===== src/rtl/fb_writer.sv =====
// Framebuffer write feeder: buffers host pixel commands in a FIFO and turns them into
// single-cycle byte writes (addressed writes and colour fills). Optional macro FB_WRITER_VBLANK_ONLY_EN.
module fb_writer #(
    parameter int PIXEL_COUNT = 76800,
    parameter int FIFO_DEPTH  = 8
) (
    input  logic        inp_clock,
    input  logic        inp_reset,
    input  logic        inp_cmd_valid,
    output logic        out_cmd_ready,
    input  logic [1:0]  inp_cmd_op,
    input  logic [16:0] inp_cmd_arg,
    input  logic        inp_display_active,
    output logic        out_wr_enable,
    output logic [16:0] out_wr_address,
    output logic [7:0]  out_wr_data,
    output logic        out_busy
);

    localparam int PTR_W = $clog2(FIFO_DEPTH);
    localparam int CNT_W = PTR_W + 1;
    localparam logic [CNT_W-1:0] FULL_CNT  = CNT_W'(FIFO_DEPTH);
    localparam logic [16:0]      PIX_CNT   = 17'(PIXEL_COUNT);
    localparam logic [16:0]      LAST_ADDR = 17'(PIXEL_COUNT - 1);

    localparam logic [1:0] OP_SET_ADDR  = 2'd0;
    localparam logic [1:0] OP_WRITE     = 2'd1;
    localparam logic [1:0] OP_SET_COLOR = 2'd2;
    localparam logic [1:0] OP_FILL      = 2'd3;

    typedef enum logic [1:0] {
        ST_IDLE = 2'd0,
        ST_EXEC = 2'd1,
        ST_FILL = 2'd2
    } state_t;

    function automatic logic [16:0] wrap_inc(input logic [16:0] a);
        if (a == LAST_ADDR) begin
            return 17'd0;
        end else begin
            return a + 17'd1;
        end
    endfunction

    logic [18:0]      mem_q [FIFO_DEPTH];
    logic [PTR_W-1:0] wr_ptr_q, wr_ptr_d;
    logic [PTR_W-1:0] rd_ptr_q, rd_ptr_d;
    logic [CNT_W-1:0] count_q, count_d;

    state_t      state_q, state_d;
    logic [18:0] cmd_q, cmd_d;
    logic [16:0] addr_q, addr_d;
    logic [7:0]  colour_q, colour_d;
    logic [16:0] remaining_q, remaining_d;
    logic        wr_en_q, wr_en_d;
    logic [16:0] wr_addr_q, wr_addr_d;
    logic [7:0]  wr_data_q, wr_data_d;

    logic        push_s, pop_s, write_ok_s;
    logic [1:0]  cmd_op_s;
    logic [16:0] cmd_arg_s;

`ifdef FB_WRITER_VBLANK_ONLY_EN
    assign write_ok_s = ~inp_display_active;
`else
    logic unused_display_s;
    assign unused_display_s = inp_display_active;
    assign write_ok_s       = 1'b1;
`endif

    // Ready is held low during reset so nothing can be accepted while the FIFO is being cleared.
    assign out_cmd_ready = inp_reset & (count_q != FULL_CNT);
    assign push_s        = inp_cmd_valid & out_cmd_ready;
    assign pop_s         = (state_q == ST_IDLE) & (count_q != '0);
    assign cmd_op_s      = cmd_q[18:17];
    assign cmd_arg_s     = cmd_q[16:0];

    assign out_wr_enable  = wr_en_q;
    assign out_wr_address = wr_addr_q;
    assign out_wr_data    = wr_data_q;
    assign out_busy       = (count_q != '0) | (state_q != ST_IDLE);

    // FIFO storage; contents are only meaningful between the pointers, so no reset needed.
    always_ff @(posedge inp_clock) begin
        if (push_s) begin
            mem_q[wr_ptr_q] <= {inp_cmd_op, inp_cmd_arg};
        end
    end

    // FIFO pointer and occupancy next-state.
    always_comb begin
        wr_ptr_d = wr_ptr_q;
        rd_ptr_d = rd_ptr_q;
        count_d  = count_q;
        if (push_s) begin
            wr_ptr_d = wr_ptr_q + PTR_W'(1);
        end else begin
            wr_ptr_d = wr_ptr_q;
        end
        if (pop_s) begin
            rd_ptr_d = rd_ptr_q + PTR_W'(1);
        end else begin
            rd_ptr_d = rd_ptr_q;
        end
        case ({push_s, pop_s})
            2'b10:   count_d = count_q + CNT_W'(1);
            2'b01:   count_d = count_q - CNT_W'(1);
            default: count_d = count_q;
        endcase
    end

    // State register: FIFO control, engine state and registered write port.
    always_ff @(posedge inp_clock or negedge inp_reset) begin
        if (!inp_reset) begin
            wr_ptr_q    <= '0;
            rd_ptr_q    <= '0;
            count_q     <= '0;
            state_q     <= ST_IDLE;
            cmd_q       <= 19'd0;
            addr_q      <= 17'd0;
            colour_q    <= 8'd0;
            remaining_q <= 17'd0;
            wr_en_q     <= 1'b0;
            wr_addr_q   <= 17'd0;
            wr_data_q   <= 8'd0;
        end else begin
            wr_ptr_q    <= wr_ptr_d;
            rd_ptr_q    <= rd_ptr_d;
            count_q     <= count_d;
            state_q     <= state_d;
            cmd_q       <= cmd_d;
            addr_q      <= addr_d;
            colour_q    <= colour_d;
            remaining_q <= remaining_d;
            wr_en_q     <= wr_en_d;
            wr_addr_q   <= wr_addr_d;
            wr_data_q   <= wr_data_d;
        end
    end

    // Engine next-state: decode popped command, advance address, count down fills.
    always_comb begin
        state_d     = state_q;
        cmd_d       = cmd_q;
        addr_d      = addr_q;
        colour_d    = colour_q;
        remaining_d = remaining_q;
        case (state_q)
            ST_IDLE: begin
                if (pop_s) begin
                    cmd_d   = mem_q[rd_ptr_q];
                    state_d = ST_EXEC;
                end else begin
                    state_d = ST_IDLE;
                end
            end
            ST_EXEC: begin
                case (cmd_op_s)
                    OP_SET_ADDR: begin
                        addr_d  = (cmd_arg_s < PIX_CNT) ? cmd_arg_s : 17'd0;
                        state_d = ST_IDLE;
                    end
                    OP_WRITE: begin
                        if (write_ok_s) begin
                            addr_d  = wrap_inc(addr_q);
                            state_d = ST_IDLE;
                        end else begin
                            state_d = ST_EXEC;
                        end
                    end
                    OP_SET_COLOR: begin
                        colour_d = cmd_arg_s[7:0];
                        state_d  = ST_IDLE;
                    end
                    OP_FILL: begin
                        if (cmd_arg_s == 17'd0) begin
                            state_d = ST_IDLE;
                        end else begin
                            remaining_d = cmd_arg_s;
                            state_d     = ST_FILL;
                        end
                    end
                    default: state_d = ST_IDLE;
                endcase
            end
            ST_FILL: begin
                if (write_ok_s) begin
                    addr_d      = wrap_inc(addr_q);
                    remaining_d = remaining_q - 17'd1;
                    if (remaining_q == 17'd1) begin
                        state_d = ST_IDLE;
                    end else begin
                        state_d = ST_FILL;
                    end
                end else begin
                    state_d = ST_FILL;
                end
            end
            default: state_d = ST_IDLE;
        endcase
    end

    // Write-port next values; address/data hold their last value between strobes.
    always_comb begin
        wr_en_d   = 1'b0;
        wr_addr_d = wr_addr_q;
        wr_data_d = wr_data_q;
        case (state_q)
            ST_EXEC: begin
                if ((cmd_op_s == OP_WRITE) && write_ok_s) begin
                    wr_en_d   = 1'b1;
                    wr_addr_d = addr_q;
                    wr_data_d = cmd_arg_s[7:0];
                end else begin
                    wr_en_d = 1'b0;
                end
            end
            ST_FILL: begin
                if (write_ok_s) begin
                    wr_en_d   = 1'b1;
                    wr_addr_d = addr_q;
                    wr_data_d = colour_q;
                end else begin
                    wr_en_d = 1'b0;
                end
            end
            default: wr_en_d = 1'b0;
        endcase
    end

endmodule


===== config.mk =====
export PLATFORM = ihp-sg13g2
export DESIGN_NAME = fb_writer
export DESIGN_NICKNAME = d
export VERILOG_FILES = /design/src/rtl/fb_writer.sv
export SDC_FILE = /design/constraint.sdc
export NUM_CORES = 1
export LEC_CHECK = 0
export ABC_AREA = 1
export BUFFER_PORTS_ARGS = -buffer_cell sg13g2_buf_2
export CAP_MARGIN = 20
export CORE_UTILIZATION = 60
export CTS_CLUSTER_DIAMETER = 80
export DETAILED_ROUTE_END_ITERATION = 10
export PLACE_DENSITY = 0.92
export SYNTH_ARGS = -nofsm -noshare
export SYNTH_HDL_FRONTEND = slang
export SYNTH_SLANG_ARGS = --single-unit

===== constraint.sdc =====
create_clock -name inp_clock -period 2.05 [get_ports inp_clock]
set_clock_uncertainty 0.05 [all_clocks]
set_input_delay 0.205 -clock inp_clock [delete_from_list [all_inputs] [get_ports inp_clock]]
set_output_delay 0.205 -clock inp_clock [all_outputs]
set_load 0.02 [all_outputs]

==> results of run 1 <==
[how the worst max path moves through the flow]
stage,startpoint,to
5_1_grt,cmd_q[2]$_DFFE_PN0P_,remaining_q[10]$_DFFE_PN0P_
2_1_floorplan,addr_q[1]$_DFFE_PN0P_,addr_q[16]$_DFFE_PN0P_
3_5_place_dp,inp_reset,mem_q[0][18]$_DFFE_PP_
4_1_cts,addr_q[0]$_DFFE_PN0P_,addr_q[16]$_DFFE_PN0P_
6_report,cmd_q[2]$_DFFE_PN0P_,remaining_q[7]$_DFFE_PN0P_
3_3_place_gp,inp_reset,mem_q[1][4]$_DFFE_PP_
[area by class of cell]
| class | count | area (µm²) | area share (%) |
|---|---|---|---|
| Timing Repair Buffer | 174 | 1370 | 5.51 |
| Sequential cell | 251 | 12300 | 49.6 |
| Multi-Input combinational cell | 874 | 7690 | 31.0 |
| Clock buffer | 42 | 1690 | 6.81 |
| Clock inverter | 1 | 7.26 | 0.0293 |
| Tie cell | 152 | 1100 | 4.45 |
| Inverter | 114 | 630 | 2.54 |
[sequential cells by signal, summed over array words and instances (netlist names), 4 cells and up]
signal,cells
out_wr_address,17
count_q,4
mem_q,152
out_wr_data,8
remaining_q,17
colour_q,8
cmd_q,19
addr_q,17
[critical path: stages (launching register included)]
cell	delay, ps
dfrbpq_1	240
nor3_1	140
nand3_1	100
nor3_1	140
nand4_1	120
nand2_1	170
inv_1	130
nor2_1	260
inv_1	200
o21ai_1	120
[metal layers]
layer,global-route usage (%),vias to the layer above,wire (µm)
Metal5,0,-,29
Metal4,0.531,10,2910
Metal3,15.6,487,16200
Metal2,28.8,4625,21400
Metal1,-,5011,-
[cell usage in the layout, fill, tap and decap left out, types with 4 or more instances in the layout]
master	Yosys	final
tiehi	1	152
inv_2	5	6
buf_1	74	117
a221oi_1	4	4
nand2_1	264	264
dfrbpq_1	251	251
nor2_1	36	36
buf_8	0	10
buf_2	1	57
nand2b_1	79	79
o21ai_1	236	236
nor3_2	4	4
a22oi_1	25	25
mux2_1	8	8
xnor2_1	16	16
buf_16	0	32
a21oi_1	60	60
inv_1	109	109
nor3_1	8	8
nand3_1	116	116
nand4_1	7	7
[logic make-up (layout without fill, tap and decap cells)]
kind of cell | count (synthesis) | count (layout)
muxes | 8 | 8
buffers and inverters | 191 | 331
xor gates and xnor gates | 18 | 18
other | 1 | 152
and+or+nand+nor | 521 | 521
AOI/OAI and AO/OA | 327 | 327
DFF | 251 | 251
[power by group through the flow]
| stage | Sequential, µW | Combinational (µW) | Clock, µW |
|---|---|---|---|
| 6_report | 10700 | 5210 | 4010 |
| 4_1_cts | 10700 | 5140 | 4030 |
| 5_1_grt | 10900 | 5820 | 4200 |
| 3_5_place_dp | 10700 | 5030 | 0 |
| 3_3_place_gp | 10700 | 4740 | 0 |
| 2_1_floorplan | 10500 | 3540 | 0 |
[stage by stage]
stage	cells	utilization (%)	worst slack [ps]	power (µW)
4_1_cts	1608	71.3	258	19900
3_5_place_dp	1565	66.4	273	15800
6_report	1608	71.3	228	19900
2_1_floorplan	1468	-	593	14100
3_3_place_gp	1565	66.4	353	15400
5_1_grt	1608	71.3	77.0	20900
==> results.tsv, run 1 <==
stage	metric	value	unit
run_status	run status	finished, final reports clean	
timing	Highest Clock Rate	0.549	GHz
worst_hold_path	Worst Hold End	wr_ptr_q[0]$_DFFE_PN0P_	
power_and_ir_drop	worst vdd ir	12800	µV
detailed_routing	WL final	40.6	mm
yosys	Yosys top cell by area	dfrbpq_1	
grt	global route overflow	0	
floorplanning	Die X	223	µm
cells_and_area	post-route cell area	24800	µm²
yosys	register bit total from synthesis	251	
yosys	simple-gate portion of the synthesized area	20.0	%
grt	first-pass GRT wire length	64.8	mm
worst_hold_path	Worst Hold Class	input pin to register	
yosys	most frequent cell after synthesis	nand2_1	
yosys	main combinational cell family by area after synthesis	simple AND/OR/NAND/NOR gates	
cts	Worst-Skew Late Latency	290	ps
cells_and_area	fraction of layout cells with a size suffix above 1	6.90	%
cells_and_area	Area Growth Syn to Fin	16.9	%
detailed_routing	Vias per Instance	6.30	
cts	Max Root-Sink Buffers	3	
timing	pins over their fanout limit	0	
timing	fin crit period	1820	ps
cells_and_area	n_diodes	0	
yosys	synth unique cells	28	
grt	vias in the first global route	9807	
power_and_ir_drop	switching pwr	5540	µW
worst_setup_path	R2R Setup Slk	230	ps
cts	setup bufs post-CTS	0	
yosys	post-synthesis mux area share	0.685	%
timing	fin. max-slew vios	0	
worst_setup_path	crit path kind	register to register	
cts	Post-CTS Hold Buffers	0	
detailed_routing	DRT Pass-1 Iters	4	
cts	H-Tree Depth	3	
yosys	top post-synthesis cells by area	dfrbpq_1 (58%), o21ai_1 (10%), nand2_1 (9.0%)	
timing	final hold violations	0	
yosys	yosys warns	1	
cts	CTS tree	built	
worst_setup_path	reg-to-reg critical path startpoint	cmd_q[2]$_DFFE_PN0P_	
worst_hold_path	Min-Delay Startpoint	inp_cmd_valid	
cts	Root Driver	buf_8	
yosys	cell area after synthesis	21200	µm²
timing	# setup viols final	0	
floorplanning	# IOs	51	
cts	Clk pin slew, worst setup/hold paths	20	ps
floorplanning	initial core utilization	61.0	%
detailed_routing	Routed Antenna Nets	0	
floorplanning	Die Height	223	µm
yosys	Mean Syn Cell Area	16.1	µm²
worst_setup_path	Critical Path RT	2150	ps
worst_setup_path	RR Endpoint	remaining_q[7]$_DFFE_PN0P_	
timing	post-route setup TNS	0	ps
power_and_ir_drop	Comb pwr share	26.1	%
cells_and_area	fin nets	1631	
grt	initial antenna violation count	0	
yosys	main flop type after synthesis	dfrbpq_1	
worst_setup_path	crit-path max FO	8	
floorplanning	DIE AREA	49700	µm²
placement	Detail Placement HPWL	29.3	mm
timing	worst slew margin relative to its limit	85.4	%
detailed_routing	DRC	0	
floorplanning	TAP cells	0	
yosys	leading cell types by count after synthesis	nand2_1 (264), dfrbpq_1 (251), o21ai_1 (236)	
power_and_ir_drop	Leak	0.798	µW
worst_setup_path	Setup crit start kind	register	
worst_setup_path	Data arrival, critical path	1920	ps
yosys	Yosys top cell area share	58.0	%
yosys	Mapped Cells	1317	
power_and_ir_drop	clock share of power	20.1	%
detailed_routing	Vias	10100	
yosys	area fraction in compound gates after synthesis	14.4	%
timing	Least-Margin Pin Slew	367	ps
timing	Hold WS	181	ps
timing	RSZ-0062 raised after global routing	no	
grt	All-Layer GR Usage	10.9	%
detailed_routing	Routed WL per cell	25.2	µm
placement	Area after DPL	23100	µm²
worst_hold_path	Hold Path Depth	3	
power_and_ir_drop	Sequential Power Share	53.8	%
placement	Port Buffers	49	
power_and_ir_drop	Switching Share	27.8	%
grt	largest net degree at the start of global routing	9	
detailed_routing	DR iter-0 viols	693	
power_and_ir_drop	Int Power	14400	µW
timing	Tcrit/Tclk final	88.9	%
floorplanning	Core ar.	34800	µm²
cells_and_area	Filler Cell Count	1475	
cts	TritonCTS Buffers	41	
placement	global placement routability congestion	0.474	
worst_setup_path	worst r2r path cells	9	
job	max-cap viol count	0	
floorplanning	Rows	49	
yosys	XOR/XNOR Fraction of Synth Area	1.23	%
yosys	post-synthesis sequential area ratio	58.0	%
worst_setup_path	Worst setup EP type	register	
power_and_ir_drop	Pwr per Cell Area	805	nW/µm²
cts	post-cts sizing count	0	
cts	TritonCTS Sinks	251	
(Power assumes the default switching activity.)
==> inputs of run 2 (changes only) <==
SETUP_SLACK_MARGIN = 0.5   (was default)
==> run 2 against run 1 <==
Effect of this change:
- non-clock buffer count grew 49
- utilization up 1.7 points
- maximum frequency up 9.7%
- global-route usage is 0.23 points higher
- critical path depth is 2 higher
- flip-flop and latch count stayed put
- via count is 4.5% higher
- setup slack improved by 160 ps
- sequential power hardly changed
- largest cell class unchanged
- hold slack got worse by 12 ps
==> results.tsv, run 2 (same netlist as run 1, synthesis figures left out) <==
stage	metric	value	unit
run_status	run status	finished, final reports clean	
worst_hold_path	Worst Hold Class	input pin to register	
cells_and_area	most common cell after layout, fill and taps aside	nand2_1	
detailed_routing	DRT Pass-1 Iters	5	
detailed_routing	Routed WL per cell	25.9	µm
cells_and_area	Filler Cell Count	1400	
cells_and_area	footprint of the multi-input gates	7840	µm²
worst_setup_path	Setup crit start kind	register	
floorplanning	Rows	49	
timing	Hold WS	169	ps
cts	TritonCTS Sinks	251	
worst_setup_path	RR Endpoint	addr_q[16]$_DFFE_PN0P_	
cells_and_area	Top Registers	mem_q: 152 flops, cmd_q: 19 flops	
cells_and_area	n_diodes	0	
timing	# setup viols final	0	
worst_setup_path	crit path kind	register to register	
cells_and_area	fin nets	1680	
floorplanning	Die X	223	µm
timing	final hold violations	0	
timing	Least-Margin Pin Slew	273	ps
detailed_routing	DRC	0	
cells_and_area	number of flip-flops in the largest register	152	
placement	Port Buffers	49	
detailed_routing	Vias per Instance	6.39	
detailed_routing	Vias	10600	
power_and_ir_drop	worst vdd ir	12800	µV
worst_setup_path	worst r2r path cells	11	
worst_setup_path	Critical Path RT	2170	ps
floorplanning	TAP cells	0	
cts	Clk pin slew, worst setup/hold paths	30	ps
cts	CTS tree	built	
timing	fin. max-slew vios	0	
worst_setup_path	reg-to-reg critical path startpoint	addr_q[1]$_DFFE_PN0P_	
worst_setup_path	CP Launch Point	addr_q[1]$_DFFE_PN0P_	
cells_and_area	fraction of layout cells with a size suffix above 1	11.2	%
timing	worst slew margin relative to its limit	89.1	%
timing	post-route setup TNS	0	ps
placement	global placement routability congestion	0.474	
detailed_routing	WL final	43.0	mm
placement	Area after DPL	23100	µm²
worst_setup_path	R2R Setup Slk	390	ps
cells_and_area	most frequent cells in the layout	nand2_1 (249), dfrbpq_1 (239), o21ai_1 (236)	
timing	RSZ-0062 raised after global routing	yes	
cts	TritonCTS Buffers	41	
power_and_ir_drop	Leak	0.779	µW
floorplanning	initial core utilization	61.0	%
floorplanning	Die Height	223	µm
grt	initial antenna violation count	0	
worst_setup_path	Data arrival, critical path	1780	ps
cells_and_area	Storage cell area	12300	µm²
detailed_routing	DR iter-0 viols	742	
worst_setup_path	cell mode on critical path	nor3_2	
timing	worst setup margin	389	ps
placement	Detail Placement HPWL	29.3	mm
floorplanning	Core ar.	34800	µm²
cts	Post-CTS Hold Buffers	0	
floorplanning	DIE AREA	49700	µm²
timing	fin crit period	1660	ps
grt	global route overflow	0	
timing	pins over their fanout limit	0	
floorplanning	# IOs	51	
cts	H-Tree Depth	3	
timing	Highest Clock Rate	0.602	GHz
detailed_routing	Routed Antenna Nets	0	
cts	Max Root-Sink Buffers	3	
grt	vias in the first global route	9896	
worst_setup_path	crit-path max FO	4	
worst_setup_path	worst-path cell chain	nand2_2, nor3_2, nand4_1, buf_2, nor3_2, nand4_1, nor3_2, nand3_1, nand2_1, nand3_1, a21oi_2	
cells_and_area	Area Growth Syn to Fin	19.7	%
timing	Tcrit/Tclk final	81.0	%
job	max-cap viol count	0	
worst_setup_path	Worst setup EP type	register	
grt	largest net degree at the start of global routing	9	
worst_setup_path	worst setup path endpoint	addr_q[16]$_DFFE_PN0P_	
worst_setup_path	slowest CP cell	dfrbpq_2	
cts	Root Driver	buf_8	
cts	Worst-Skew Late Latency	290	ps
cells_and_area	post-route cell area	25400	µm²
cells_and_area	Largest Register	mem_q	
grt	All-Layer GR Usage	11.1	%
power_and_ir_drop	Pwr per Cell Area	798	nW/µm²
placement	Place WS	273	ps
grt	first-pass GRT wire length	65.9	mm
worst_setup_path	Crit path largest cell delay	200	ps
## run 2: worst min-delay path by stage
stage                      startpoint                 endpoint  slack [ps]  cells past startpoint
6_report                inp_cmd_valid  wr_ptr_q[1]$_DFFE_PN0P_         170                      4
5_1_grt                 inp_cmd_valid  wr_ptr_q[1]$_DFFE_PN0P_         170                      4
4_1_cts                 inp_cmd_valid  wr_ptr_q[0]$_DFFE_PN0P_         100                      3
3_5_place_dp    mem_q[0][2]$_DFFE_PP_    mem_q[0][2]$_DFFE_PP_         230                      2
3_3_place_gp   mem_q[5][12]$_DFFE_PP_   mem_q[5][12]$_DFFE_PP_         220                      2
2_1_floorplan   mem_q[0][0]$_DFFE_PP_    mem_q[0][0]$_DFFE_PP_         220                      2
## run 2: critical path, delay by kind of cell, from the launching register on
kind | cells | cell delay (ps)
flip-flops | 1 | 200
buffers and inverters | 1 | 120
AO/OA/AOI/OAI | 1 | 70
AND/OR/NAND/NOR | 9 | 1090
## run 2: layer usage
layer	up-vias	routed length, µm	track usage [%]
Metal5	-	13	0
Metal4	4	3960	0.769
Metal3	622	16600	15.7
Metal2	4848	22400	29.5
Metal1	5111	-	-
## run 2: timing repair
item                       CTS  global route
setup endpoints to repair  159           182
setup buffers               17            32
pin swaps                    6            26
gates resized for setup     23            50
## run 2: cell type report
| cell class | instances | share of cell area (%) |
|---|---|---|
| clock buffer | 42 | 6.65 |
| clock inverter | 1 | 0.0286 |
| inverter | 114 | 2.56 |
| sequential | 251 | 48.5 |
| tie | 152 | 4.35 |
| timing repair buffer | 223 | 6.98 |
| multi-input combinational | 874 | 30.9 |
## run 2: per-stage QoR
stage	utilization, %	instances	total power, µW
2_1_floorplan	-	1468	14100
3_3_place_gp	66.4	1565	15400
3_5_place_dp	66.4	1565	15800
4_1_cts	71.9	1625	19900
5_1_grt	73.0	1657	21200
6_report	73.0	1657	20300
## run 2: power breakdown
part	switching, µW	internal [µW]
logic	3400	2040
registers	950	9850
clock network	1400	2620
